<file path="src/rtl/encrypt_decrypt_if.sv">
// Valid/ready data handshake plus key-load handshake bundle for encrypt_decrypt_pipe.
interface encrypt_decrypt_if #(
  parameter int DATA_W = 8
) ();
  logic              in_valid;
  logic              in_ready;
  logic              in_mode;
  logic [DATA_W-1:0] in_data;
  logic              out_valid;
  logic              out_ready;
  logic              out_mode;
  logic [DATA_W-1:0] out_data;
  logic              key_load;
  logic [DATA_W-1:0] key_in;
  logic              key_ack;

  modport master (
    output in_valid, in_mode, in_data, out_ready, key_load, key_in,
    input  in_ready, out_valid, out_mode, out_data, key_ack
  );

  modport slave (
    input  in_valid, in_mode, in_data, out_ready, key_load, key_in,
    output in_ready, out_valid, out_mode, out_data, key_ack
  );
endinterface

</file>
<file path="src/rtl/encrypt_decrypt_pipe.sv">
// Fully pipelined add-rotate keyed cipher: one round per stage, mode carried per word,
// valid/ready backpressure and a key reload that waits for the pipeline to drain.
module encrypt_decrypt_pipe #(
  parameter int                DATA_W  = 8,
  parameter int                ROUNDS  = 3,
  parameter int                ROT     = 3,
  parameter logic [DATA_W-1:0] KEY_RST = DATA_W'(8'hA5)
) (
  input  logic                         clk,
  input  logic                         rst,
  encrypt_decrypt_if.slave             bus,
  output logic [$clog2(ROUNDS+1)-1:0]  occupancy
);
  localparam int OCC_W = $clog2(ROUNDS + 1);

  function automatic logic [DATA_W-1:0] rotl(input logic [DATA_W-1:0] x, input int n);
    rotl = (x << n) | (x >> (DATA_W - n));
  endfunction

  function automatic logic [DATA_W-1:0] rotr(input logic [DATA_W-1:0] x, input int n);
    rotr = (x >> n) | (x << (DATA_W - n));
  endfunction

  function automatic logic [DATA_W-1:0] round_key(input logic [DATA_W-1:0] key, input int r);
    round_key = rotl(key, r % DATA_W);
  endfunction

  logic [ROUNDS-1:0]             valid_r;
  logic [ROUNDS-1:0]             mode_r;
  logic [ROUNDS-1:0][DATA_W-1:0] data_r;
  logic [DATA_W-1:0]             key_r;
  logic                          key_ack_r;

  logic [ROUNDS-1:0]             valid_in_s;
  logic [ROUNDS-1:0]             mode_in_s;
  logic [ROUNDS-1:0][DATA_W-1:0] stage_in_s;
  logic [ROUNDS-1:0][DATA_W-1:0] stage_out_s;
  logic [OCC_W-1:0]              occ_s;
  logic                          stall_s;
  logic                          accept_s;

  assign stall_s       = valid_r[ROUNDS-1] & ~bus.out_ready;
  assign bus.in_ready  = ~stall_s & ~bus.key_load & ~rst;
  assign accept_s      = bus.in_valid & bus.in_ready;
  assign bus.out_valid = valid_r[ROUNDS-1];
  assign bus.out_mode  = mode_r[ROUNDS-1];
  assign bus.out_data  = data_r[ROUNDS-1];
  assign bus.key_ack   = key_ack_r;
  assign occupancy     = occ_s;

  // Population count of the stage valid bits.
  always_comb begin
    occ_s = '0;
    for (int s = 0; s < ROUNDS; s++) begin
      occ_s = occ_s + OCC_W'(valid_r[s]);
    end
  end

  // Stage inputs: the accepted word (or a bubble) enters stage 0, later stages take their predecessor.
  always_comb begin
    valid_in_s    = '0;
    mode_in_s     = '0;
    stage_in_s    = '0;
    valid_in_s[0] = accept_s;
    mode_in_s[0]  = bus.in_mode;
    stage_in_s[0] = bus.in_data;
    for (int s = 1; s < ROUNDS; s++) begin
      valid_in_s[s] = valid_r[s-1];
      mode_in_s[s]  = mode_r[s-1];
      stage_in_s[s] = data_r[s-1];
    end
  end

  // One cipher round per stage; decrypt walks the round keys in reverse order.
  always_comb begin
    stage_out_s = '0;
    for (int s = 0; s < ROUNDS; s++) begin
      if (mode_in_s[s]) begin
        stage_out_s[s] = rotr(stage_in_s[s], ROT) - round_key(key_r, ROUNDS - 1 - s);
      end else begin
        stage_out_s[s] = rotl(stage_in_s[s] + round_key(key_r, s), ROT);
      end
    end
  end

  // Pipeline registers: shift together unless the output is stalled.
  always_ff @(posedge clk) begin
    if (rst) begin
      valid_r <= '0;
      mode_r  <= '0;
      data_r  <= '0;
    end else if (!stall_s) begin
      valid_r <= valid_in_s;
      mode_r  <= mode_in_s;
      data_r  <= stage_out_s;
    end else begin
      valid_r <= valid_r;
      mode_r  <= mode_r;
      data_r  <= data_r;
    end
  end

  // Key register: only replaced once no word is left in flight.
  always_ff @(posedge clk) begin
    if (rst) begin
      key_r     <= KEY_RST;
      key_ack_r <= 1'b0;
    end else if (bus.key_load && (occ_s == '0)) begin
      key_r     <= bus.key_in;
      key_ack_r <= 1'b1;
    end else begin
      key_r     <= key_r;
      key_ack_r <= 1'b0;
    end
  end
endmodule

</file>
<file path="src/flat_wrapper.sv">
// flat-port wrapper written by rule: the top's interface ports become plain ports
module encrypt_decrypt_pipe_flat 
#(
  parameter int                DATA_W  = 8,
  parameter int                ROUNDS  = 3,
  parameter int                ROT     = 3,
  parameter logic [DATA_W-1:0] KEY_RST = DATA_W'(8'hA5)
)
  (clk, rst, occupancy, bus_in_valid, bus_in_mode, bus_in_data, bus_out_ready, bus_key_load, bus_key_in, bus_in_ready, bus_out_valid, bus_out_mode, bus_out_data, bus_key_ack);
  encrypt_decrypt_if #(.DATA_W(DATA_W)) bus_i ();
  input  logic clk;
  input  logic rst;
  output logic [$clog2(ROUNDS+1)-1:0] occupancy;
  input wire logic [$bits(bus_i.in_valid)-1:0] bus_in_valid;
  input wire logic [$bits(bus_i.in_mode)-1:0] bus_in_mode;
  input wire logic [$bits(bus_i.in_data)-1:0] bus_in_data;
  input wire logic [$bits(bus_i.out_ready)-1:0] bus_out_ready;
  input wire logic [$bits(bus_i.key_load)-1:0] bus_key_load;
  input wire logic [$bits(bus_i.key_in)-1:0] bus_key_in;
  output wire logic [$bits(bus_i.in_ready)-1:0] bus_in_ready;
  output wire logic [$bits(bus_i.out_valid)-1:0] bus_out_valid;
  output wire logic [$bits(bus_i.out_mode)-1:0] bus_out_mode;
  output wire logic [$bits(bus_i.out_data)-1:0] bus_out_data;
  output wire logic [$bits(bus_i.key_ack)-1:0] bus_key_ack;
  assign bus_i.in_valid = bus_in_valid;
  assign bus_i.in_mode = bus_in_mode;
  assign bus_i.in_data = bus_in_data;
  assign bus_i.out_ready = bus_out_ready;
  assign bus_i.key_load = bus_key_load;
  assign bus_i.key_in = bus_key_in;
  assign bus_in_ready = bus_i.in_ready;
  assign bus_out_valid = bus_i.out_valid;
  assign bus_out_mode = bus_i.out_mode;
  assign bus_out_data = bus_i.out_data;
  assign bus_key_ack = bus_i.key_ack;
  encrypt_decrypt_pipe #(.DATA_W(DATA_W), .ROUNDS(ROUNDS), .ROT(ROT), .KEY_RST(KEY_RST)) u_core (.clk(clk), .rst(rst), .bus(bus_i), .occupancy(occupancy));
endmodule
</file>
<file path="config.mk">
export PLATFORM = ihp-sg13g2
export DESIGN_NAME = encrypt_decrypt_pipe_flat
export DESIGN_NICKNAME = d
export VERILOG_FILES = /design/src/rtl/encrypt_decrypt_if.sv /design/src/rtl/encrypt_decrypt_pipe.sv /design/src/flat_wrapper.sv
export SDC_FILE = /design/constraint.sdc
export NUM_CORES = 1
export LEC_CHECK = 0
export BUFFER_PORTS_ARGS = -buffer_cell sg13g2_buf_4
export CAP_MARGIN = 10
export CORE_ASPECT_RATIO = 0.9
export CORE_MARGIN = 18
export CORE_UTILIZATION = 50
export DETAILED_ROUTE_END_ITERATION = 8
export PLACE_DENSITY = 0.69
export SETUP_SLACK_MARGIN = 0.05
export SLEW_MARGIN = 10
export SYNTH_ARGS = -nofsm -noshare
export SYNTH_HDL_FRONTEND = slang
export SYNTH_SLANG_ARGS = --single-unit
export TNS_END_PERCENT = 30
</file>
<file path="constraint.sdc">
create_clock -name clk -period 3.3 [get_ports clk]
set_clock_uncertainty 0.05 [all_clocks]
set_input_delay 0.66 -clock clk [delete_from_list [all_inputs] [get_ports clk]]
set_output_delay 0.66 -clock clk [all_outputs]
set_load 0.03 [all_outputs]
</file>
==> impl_metrics.py, run 1 <==
metrics = {
    "finish": {
        "stdcell_count": 614,
        "num-nets-final": 637,
        "final_common_cell": "nor2_1",
        "syn_to_final_growth_pct": 8.69,
        "n_fill_cell": 818,
        "fin_util": 0.557,
        "drive_gt1_frac": 0.0863,
        "final_cell_mix": "nor2_1, o21ai_1, nand2_1",
        "antenna_cells": 0,
    },
    "critical_path": {
        "cp-start-kind": "register",
        "crit_family": "simple AND/OR/NAND/NOR gates",
        "cp_max_fo": 8,
        "cp-end-kind": "register",
        "path_cells": "buf_1 > nor2b_2 > a221oi_1 > o21ai_1 > nand3_1 > nor2_2 > or2_2 > a221oi_1 > a221oi_1",
        "critical_path_class": "reg2reg",
        "path_common_cell": "a221oi_1",
        "required_ns": 3.33,
        "path_buf_inv": 1,
        "cpPeakStageDelay_ns": 0.27,
        "cpMaxStageDelayCell": "dfrbpq_1",
        "cp_data_arrival_time_ns": 1.88,
    },
    "min_path": {
        "holdCritPathClass": "reg2reg",
    },
    "floorplanning": {
        "ioPinCount": 36,
        "start_util": 0.512,
        "taps": 0,
        "die_y_um": 148,
        "dieWidth_um": 160,
        "row_count": 29,
        "core-area_um2": 13600,
        "die_area_um2": 23700,
    },
    "cts": {
        "cts-resized-gates": 0,
        "cts_tree": "done",
        "cts_max_level": 3,
        "postCtsSetupRepairBufs": 0,
        "numCtsBuffers": 9,
        "clkLatencyLatePin_ns": 0.22,
        "cts_hold_buf": 0,
        "cts_sinks": 39,
        "clk_pin_slew_ns": 0.04,
        "cts-root-buf": "buf_4",
        "cts_buffer_depth": 2,
    },
    "sta": {
        "fmax_mhz": 540,
        "drv_fanout": 0,
        "relSlewSlack": 0.873,
        "worst_pin_slew_ns": 0.319,
        "fin_crit_sh": 0.561,
        "setup_tns_ns": 0,
        "hold_viol": 0,
        "drv_slew": 0,
        "rsz0062_at_grt": "no",
        "finalCriticalPeriod_ns": 1.85,
        "setup_viol": 0,
        "setup_ws_ns": 1.45,
    },
    "pwr": {
        "seq_power_share": 0.515,
        "power_density_nw_per_um2": 196,
        "intPower_uw": 1040,
        "netSwitchingFraction": 0.294,
        "ir_drop_mv": 2.87,
        "pwr-share-comb": 0.346,
        "p_leak_uw": 0.405,
        "switching_power_uw": 435,
        "clock_power_share": 0.139,
    },
    "run": {
        "maxCapViolations": 0,
    },
    "routing": {
        "drc": 0,
        "ant_nets": 0,
        "vias": 3685,
        "wl_metal2_mm": 6.85,
        "totalWireLength_mm": 14.2,
        "wl_per_cell_um": 23.1,
        "wl_metal4_um": 807,
        "drtIter0Drc": 255,
        "dr.pass1.iters": 4,
        "dr_wl_metal3_mm": 6.54,
        "routed_via_density": 6.00,
    },
    "place": {
        "dp.cells": 604,
        "post-place-ws_ns": 1.28,
        "globalplace.congestion": 0.519,
        "io_buffers": 35,
        "dp_hpwl_mm": 11.6,
    },
    "logic_synthesis": {
        "ys_warn_count": 1,
        "ys_types": 35,
        "synth_seq_cells": 39,
        "ys_dominant_reg_cell": "dfrbpq_1",
        "syn_area_um2": 6950,
        "synth_area_per_cell_um2": 12.6,
        "netlist_instances": 550,
        "ys_seq_area_frac": 0.275,
    },
    "grt": {
        "grt_start_max_net_pins": 9,
        "grt_pass1_vias": 3699,
        "antenna_found_initial": 0,
        "grtUsageTotal": 0.0840,
        "grt_overflow": 0,
        "grt_pass1_wl_mm": 23.0,
    },
    "outcome": {
        "outcome": "completed",
    },
}
[metrics by stage]
step / hold WS (ns) / power (uW) / instance area [um2]
2_1_floorplan: 0.221 / 1170 / 7230
3_3_place_gp: 0.238 / 1260 / 7420
3_5_place_dp: 0.244 / 1270 / 7420
4_1_cts: 0.257 / 1490 / 7560
5_1_grt: 0.267 / 1570 / 7560
6_report: 0.249 / 1480 / 7560
[worst min-delay path, stage by stage (launching register included)]
cell and delay [ns]:
dfrbpq_1 0.18, nand2_1 0.03, a21oi_1 0.05
[worst paths after layout]
path                          from                to  slack, ns  depth (start not counted)
hold / removal    u_core.mode_r[2]  u_core.mode_r[2]       0.25                          2
hold reg to reg   u_core.mode_r[2]  u_core.mode_r[2]       0.25                          2
setup / recovery   u_core.key_r[6]  u_core.data_r[7]       1.45                          9
setup reg to reg   u_core.key_r[6]  u_core.data_r[7]       1.45                          9
[logic make-up after synthesis]
| kind of cell | Yosys count | share of synthesized area |
|---|---|---|
| AND/OR/NAND/NOR | 220 | 0.265 |
| AO/OA/AOI/OAI | 137 | 0.193 |
| buffers and inverters | 75 | 0.0984 |
| XOR/XNOR | 68 | 0.142 |
| flip-flops | 39 | 0.275 |
| multiplexers | 10 | 0.0261 |
| other | 1 | 0.00104 |
[layer usage]
layer   share of wire  track usage  vias up
Metal5              0            0        -
Metal4          0.057      0.00137        0
Metal3           0.46        0.135      130
Metal2           0.48        0.209     1622
Metal1              -            -     1933
[flip-flops by register name, indices dropped and copies added (netlist names)]
name / count
u_core.bus.key_ack: 1
u_core.bus.out_data: 8
u_core.data_r: 16
u_core.key_r: 8
u_core.mode_r: 3
u_core.valid_r: 3
[synth_stat cells (10+ instances only)]
cell type | number | area share
a21oi_1 | 52 | 0.068
a221oi_1 | 10 | 0.021
and2_1 | 15 | 0.020
buf_1 | 34 | 0.035
dfrbpq_1 | 39 | 0.27
inv_1 | 21 | 0.016
mux2_1 | 10 | 0.026
nand2_1 | 54 | 0.056
nand2b_1 | 17 | 0.022
nand3_1 | 13 | 0.017
nor2_1 | 64 | 0.067
nor2b_1 | 19 | 0.025
nor3_1 | 12 | 0.016
o21ai_1 | 61 | 0.080
xnor2_1 | 42 | 0.088
xor2_1 | 26 | 0.054
[power by group through the flow]
stage	logic, uW	clock network, uW	registers (uW)
after global routing	565	235	769
final	511	206	761
after detailed placement	504	0	769
after CTS	507	216	762
after global placement	497	0	767
after floorplan	435	0	733
[cell type report]
type / count / area, um2 / share of cell area
flip-flops and latches: 39 / 1910 / 0.253
inverters: 21 / 114 / 0.0151
multi-input cells: 435 / 4350 / 0.576
clock inverters: 1 / 5.44 / 0.000720
repair buffers: 70 / 762 / 0.101
tie cells: 39 / 283 / 0.0374
clock buffers: 9 / 131 / 0.0173
Power figures use the tool's default switching activity.
==> inputs of run 2 (changes only) <==
--- a/config.mk
+++ b/config.mk
@@ -5,13 +5,14 @@
 export SDC_FILE = /design/constraint.sdc
 export NUM_CORES = 1
 export LEC_CHECK = 0
+export ABC_AREA = 1
 export BUFFER_PORTS_ARGS = -buffer_cell sg13g2_buf_4
 export CAP_MARGIN = 10
 export CORE_ASPECT_RATIO = 0.9
 export CORE_MARGIN = 18
 export CORE_UTILIZATION = 50
 export DETAILED_ROUTE_END_ITERATION = 8
-export PLACE_DENSITY = 0.69
+export PLACE_DENSITY = 0.7
 export SETUP_SLACK_MARGIN = 0.05
 export SLEW_MARGIN = 10
 export SYNTH_ARGS = -nofsm -noshare
==> constraint.sdc (replaced) <==
create_clock -name clk -period 1.9 [get_ports clk]
set_clock_uncertainty 0.05 [all_clocks]
set_input_delay 0.38 -clock clk [delete_from_list [all_inputs] [get_ports clk]]
set_output_delay 0.38 -clock clk [all_outputs]
set_load 0.03 [all_outputs]
==> run 2 against run 1 <==
Via count down 16%. Critical path depth up 4. Maximum frequency up 12%. Core utilization up 0.89 points. Flip-flop and latch count unchanged.
==> impl_metrics.py, run 2 <==
metrics = {
    "outcome": {
        "outcome": "completed",
    },
    "finish": {
        "stdcell_count": 535,
        "largest_register": "u_core.data_r",
        "syn_to_final_growth_pct": 10.7,
        "num-nets-final": 558,
        "final_common_cell": "a21oi_1",
        "antenna_cells": 0,
        "final_cell_mix": "a21oi_1, nand2_1, o21ai_1",
        "n_fill_cell": 711,
        "largest_reg_flops": 16,
        "drive_gt1_frac": 0.179,
    },
    "sta": {
        "fmax_mhz": 606,
        "drv_slew": 0,
        "hold_viol": 0,
        "drv_fanout": 0,
        "finalCriticalPeriod_ns": 1.65,
        "worst_pin_slew_ns": 0.259,
        "relSlewSlack": 0.897,
        "rsz0062_at_grt": "no",
        "fin_crit_sh": 0.869,
        "hold_ws_ns": 0.257,
        "setup_viol": 0,
        "setup_tns_ns": 0,
    },
    "logic_synthesis": {
        "ys_types": 28,
        "netlist_instances": 457,
        "synth_area_per_cell_um2": 13.1,
        "synth_top_cell_by_area": "dfrbpq_1",
        "synth_top_cell_area_share": 0.318,
        "synth_seq_cells": 39,
        "syn_area_um2": 6010,
        "ys_dominant_reg_cell": "dfrbpq_1",
        "yosys-top-cells-area": "dfrbpq_1, a21oi_1, o21ai_1",
        "synthTopCellsByCount": "a21oi_1, nand2_1, o21ai_1, dfrbpq_1, nand2_2",
        "synth_most_common_cell": "a21oi_1",
        "ys_warn_count": 1,
        "ys_seq_area_frac": 0.318,
    },
    "routing": {
        "routed_via_density": 5.77,
        "ant_nets": 0,
        "totalWireLength_mm": 12.1,
        "drc": 0,
        "dr.pass1.iters": 4,
        "vias": 3087,
        "drtIter0Drc": 225,
        "wl_per_cell_um": 22.6,
    },
    "grt": {
        "grt_pass1_vias": 3006,
        "grt_pass1_wl_mm": 19.4,
        "grtUsageTotal": 0.0799,
        "grt_start_max_net_pins": 9,
        "grt_overflow": 0,
        "antenna_found_initial": 0,
    },
    "cts": {
        "cts-root-buf": "buf_4",
        "cts-resized-gates": 0,
        "cts_max_level": 3,
        "cts_tree": "done",
        "clk_pin_slew_ns": 0.04,
        "postCtsSetupRepairBufs": 0,
        "clkLatencyLatePin_ns": 0.23,
        "cts_buffer_depth": 2,
        "cts_sinks": 39,
        "numCtsBuffers": 9,
        "cts_hold_buf": 0,
    },
    "min_path": {
        "hold-path-endpoint": "u_core.bus.out_data[5]",
        "min_from": "rst",
        "holdCritPathClass": "in2reg",
        "hold_depth": 2,
    },
    "floorplanning": {
        "die_y_um": 140,
        "die_area_um2": 21200,
        "row_count": 27,
        "core-area_um2": 11800,
        "dieWidth_um": 152,
        "taps": 0,
        "start_util": 0.511,
        "ioPinCount": 36,
    },
    "critical_path": {
        "cp_data_arrival_time_ns": 1.70,
        "r2r_end": "u_core.data_r[5]",
        "r2r_slack_ns": 0.25,
        "cp_max_fo": 7,
        "cp-end-kind": "register",
        "critical_path_class": "reg2reg",
        "timing.rr.start": "u_core.key_r[7]",
        "required_ns": 1.95,
        "reg2reg_depth": 13,
        "cp-start-kind": "register",
    },
    "place": {
        "globalplace.congestion": 0.455,
        "dp.cells": 525,
        "io_buffers": 35,
        "dp_hpwl_mm": 9.83,
    },
    "run": {
        "maxCapViolations": 0,
    },
    "pwr": {
        "power_density_nw_per_um2": 360,
        "power_uw": 2390,
        "ir_drop_mv": 5.22,
        "p_leak_uw": 0.347,
    },
}
[run 2: cell count changes after synthesis, moves of 9 or more]
| cell | change |
|---|---|
| buf_1 | -17 |
| mux2_1 | -10 |
| nand2b_1 | -11 |
| inv_1 | +9 |
| nor2b_1 | -13 |
| nor2_1 | -38 |
| xnor2_1 | -21 |
| nand2_2 | +38 |
| a21oi_1 | +22 |
| and2_1 | -14 |
| nand2_1 | +9 |
[run 2: cells by family (layout without fill, tap and decap cells)]
kind of cell    after synthesis  count (layout)  share of synthesized area
buf+inv                      64             104                      0.113
xor+xnor                     46              46                      0.111
flops                        39              39                      0.318
simple gates                169             169                      0.241
compound gates              138             138                      0.216
other cells                   1              39                    0.00121
[run 2: worst max path at each step]
| stage | cells past startpoint | end | start | slack (ns) |
|---|---|---|---|---|
| CTS | 13 | u_core.data_r[5] | u_core.key_r[7] | 0.27 |
| finish | 13 | u_core.data_r[5] | u_core.key_r[7] | 0.25 |
| global route | 13 | u_core.data_r[5] | u_core.key_r[7] | 0.14 |
| detailed placement | 14 | u_core.data_r[5] | bus_in_data[3] | 0.27 |
| floorplan | 5 | bus_in_ready | bus_out_ready | 0.41 |
| global placement | 14 | u_core.data_r[5] | bus_in_data[3] | 0.36 |
[run 2: metrics by stage]
stage           util  worst slack, ns  cell area, um2
6_report       0.566            0.249            6650
5_1_grt        0.566            0.145            6650
4_1_cts        0.566            0.272            6650
3_5_place_dp   0.554            0.270            6520
3_3_place_gp   0.554            0.357            6520
2_1_floorplan      -            0.410            6290
[run 2: critical path, stage by stage (launching register included)]
cell and delay, ns:
dfrbpq_1 0.33, buf_2 0.17, nand2_1 0.09, a21oi_2 0.12, a21oi_2 0.09, nand2_1 0.05
nand2_2 0.06, nand2_1 0.05, nand2_2 0.07, a21oi_1 0.08, o21ai_1 0.06, a21oi_1 0.15
a21oi_1 0.08, nor2_1 0.08
[run 2: area by class of cell]
type,count,area [um2],area share
clock buffer,9,131,0.0196
tie,39,283,0.0426
timing repair buffer,60,693,0.104
multi-input combinational,353,3410,0.513
sequential,39,1910,0.287
inverter,34,214,0.0322
clock inverter,1,5.44,0.000818
[run 2: report_power, final]
group          internal [uW]  switching (uW)  total [uW]
registers               1230            81.3        1310
logic                    288             416         704
clock network            175             200         376
[run 2: per-layer routing]
layer | global-route usage | vias to the layer above | routed length, um
Metal5 | 0 | - | 7
Metal1 | - | 1643 | -
Metal4 | 0.00132 | 2 | 228
Metal2 | 0.207 | 1393 | 6620
Metal3 | 0.123 | 49 | 5240
==> inputs of run 3 (changes only) <==
--- a/config.mk
+++ b/config.mk
@@ -8,7 +8,7 @@
 export ABC_AREA = 1
 export BUFFER_PORTS_ARGS = -buffer_cell sg13g2_buf_4
 export CAP_MARGIN = 10
-export CORE_ASPECT_RATIO = 0.9
+export CORE_ASPECT_RATIO = 0.5
 export CORE_MARGIN = 18
 export CORE_UTILIZATION = 50
 export DETAILED_ROUTE_END_ITERATION = 8
==> run 3 against run 2 <==
Combinational power is 2% lower. Flip-flop and latch count stayed put. Maximum frequency rose by 5.1%. Non-clock buffer count grew 3. Critical endpoint is now u_core.data_r[10]. Global-route usage fell by 0.32 points. Core utilization increased by 1.2 points.
==> impl_metrics.py, run 3 (same netlist as run 2, synthesis figures left out) <==
metrics = {
    "critical_path": {
        "cp-start-kind": "register",
        "path_common_cell": "nand2_2",
        "cpMaxStageDelayCell": "dfrbpq_1",
        "required_ns": 1.90,
        "cp_data_arrival_time_ns": 1.57,
        "cp_max_fo": 6,
        "path_cells": "buf_1 > nor2_2 > o21ai_1 > nand2_1 > nand2_2 > nand2_2 > nand2_2 > nand2_1 > nand2_2 > nand2_2 > nand2_2 > nand2_2 > nand3_1 > nand3_1 > a21oi_1",
        "critical_path_class": "reg2reg",
        "cp-end-kind": "register",
        "cpPeakStageDelay_ns": 0.27,
    },
    "sta": {
        "hold_viol": 0,
        "setup_viol": 0,
        "setup_tns_ns": 0,
        "finalCriticalPeriod_ns": 1.57,
        "fin_crit_sh": 0.827,
        "worst_pin_slew_ns": 0.269,
        "drv_fanout": 0,
        "relSlewSlack": 0.893,
        "rsz0062_at_grt": "no",
        "hold_ws_ns": 0.266,
        "fmax_mhz": 636,
        "drv_slew": 0,
    },
    "cts": {
        "cts_max_level": 3,
        "clkLatencyLatePin_ns": 0.17,
        "cts-resized-gates": 0,
        "cts_buffer_depth": 2,
        "cts_sinks": 39,
        "numCtsBuffers": 9,
        "cts_hold_buf": 0,
        "cts_tree": "done",
        "clk_pin_slew_ns": 0.03,
        "postCtsSetupRepairBufs": 0,
        "cts-root-buf": "buf_8",
    },
    "grt": {
        "antenna_found_initial": 0,
        "grt_overflow": 0,
        "metal2_usage": 0.171,
        "use_metal4": 0,
        "grtUsagemetal3": 0.140,
        "grtUsageTotal": 0.0767,
        "busiest_layer": "Metal2",
        "grt_pass1_vias": 3107,
        "grt_pass1_wl_mm": 18.8,
        "grt_start_max_net_pins": 9,
    },
    "routing": {
        "vias": 3060,
        "totalWireLength_mm": 11.4,
        "drtIter0Drc": 126,
        "wl_per_cell_um": 21.2,
        "ant_nets": 0,
        "drc": 0,
        "dr.pass1.iters": 4,
        "routed_via_density": 5.69,
    },
    "pwr": {
        "power_density_nw_per_um2": 382,
        "seq_power_share": 0.513,
        "pwr-share-comb": 0.267,
        "ir_drop_mv": 11.0,
        "clock_power_share": 0.220,
        "netSwitchingFraction": 0.274,
        "p_leak_uw": 0.347,
        "intPower_uw": 1870,
        "power_uw": 2580,
        "switching_power_uw": 709,
    },
    "finish": {
        "final_cell_mix": "a21oi_1, nand2_1, o21ai_1",
        "fin_util": 0.578,
        "final_common_cell": "a21oi_1",
        "num-nets-final": 561,
        "syn_to_final_growth_pct": 12.4,
        "drive_gt1_frac": 0.178,
        "stdcell_count": 538,
        "largest_register": "u_core.data_r",
        "largest_reg_flops": 16,
        "antenna_cells": 0,
    },
    "place": {
        "dp.cells": 528,
        "io_buffers": 35,
        "globalplace.congestion": 0.474,
        "dp_hpwl_mm": 9.26,
    },
    "outcome": {
        "outcome": "completed",
    },
    "floorplanning": {
        "core-area_um2": 11700,
        "die_y_um": 114,
        "die_area_um2": 21700,
        "dieWidth_um": 191,
        "ioPinCount": 36,
        "row_count": 20,
        "taps": 0,
        "start_util": 0.514,
    },
    "min_path": {
        "holdCritPathClass": "reg2reg",
    },
    "run": {
        "maxCapViolations": 0,
    },
}
run 3: layer usage:
metal | vias up | wire [um]
Metal5 | - | 0
Metal1 | 1650 | -
Metal2 | 1369 | 5330
Metal4 | 0 | 236
Metal3 | 41 | 5840
run 3: power by group through the flow:
stage / logic, uW / registers (uW) / clock network (uW)
2_1_floorplan: 579 / 1290 / 0
3_3_place_gp: 674 / 1330 / 0
3_5_place_dp: 682 / 1330 / 0
4_1_cts: 684 / 1330 / 580
5_1_grt: 772 / 1340 / 614
6_report: 690 / 1330 / 567
run 3: layout make-up:
cell class	instances	area, um2
clock buffers	9	212
clock inverters	1	5.44
fillers	662	4930
inverters	34	214
multi-input cells	353	3410
flip-flops and latches	39	1910
tie cells	39	283
repair buffers	63	715
run 3: critical path, delay by kind of cell, from the launching register on:
kind                   cells  cell delay (ns)
AOI/OAI and AO/OA          2             0.22
buffers and inverters      1             0.20
DFF                        1             0.27
and+or+nand+nor           12             0.70
run 3: final timing paths:
kind                               start                     end  slack [ns]  cells past startpoint
setup / recovery         u_core.key_r[0]       u_core.data_r[10]        0.33                     15
hold / removal    u_core.bus.out_data[5]  u_core.bus.out_data[5]        0.27                      2
setup reg to reg         u_core.key_r[0]       u_core.data_r[10]        0.33                     15
hold reg to reg   u_core.bus.out_data[5]  u_core.bus.out_data[5]        0.27                      2
run 3: through the flow:
stage               setup WS, ns  instance area, um2
global placement           0.362                6540
global route               0.155                6760
CTS                        0.344                6760
floorplan                  0.410                6290
detailed placement         0.332                6540
finish                     0.329                6760
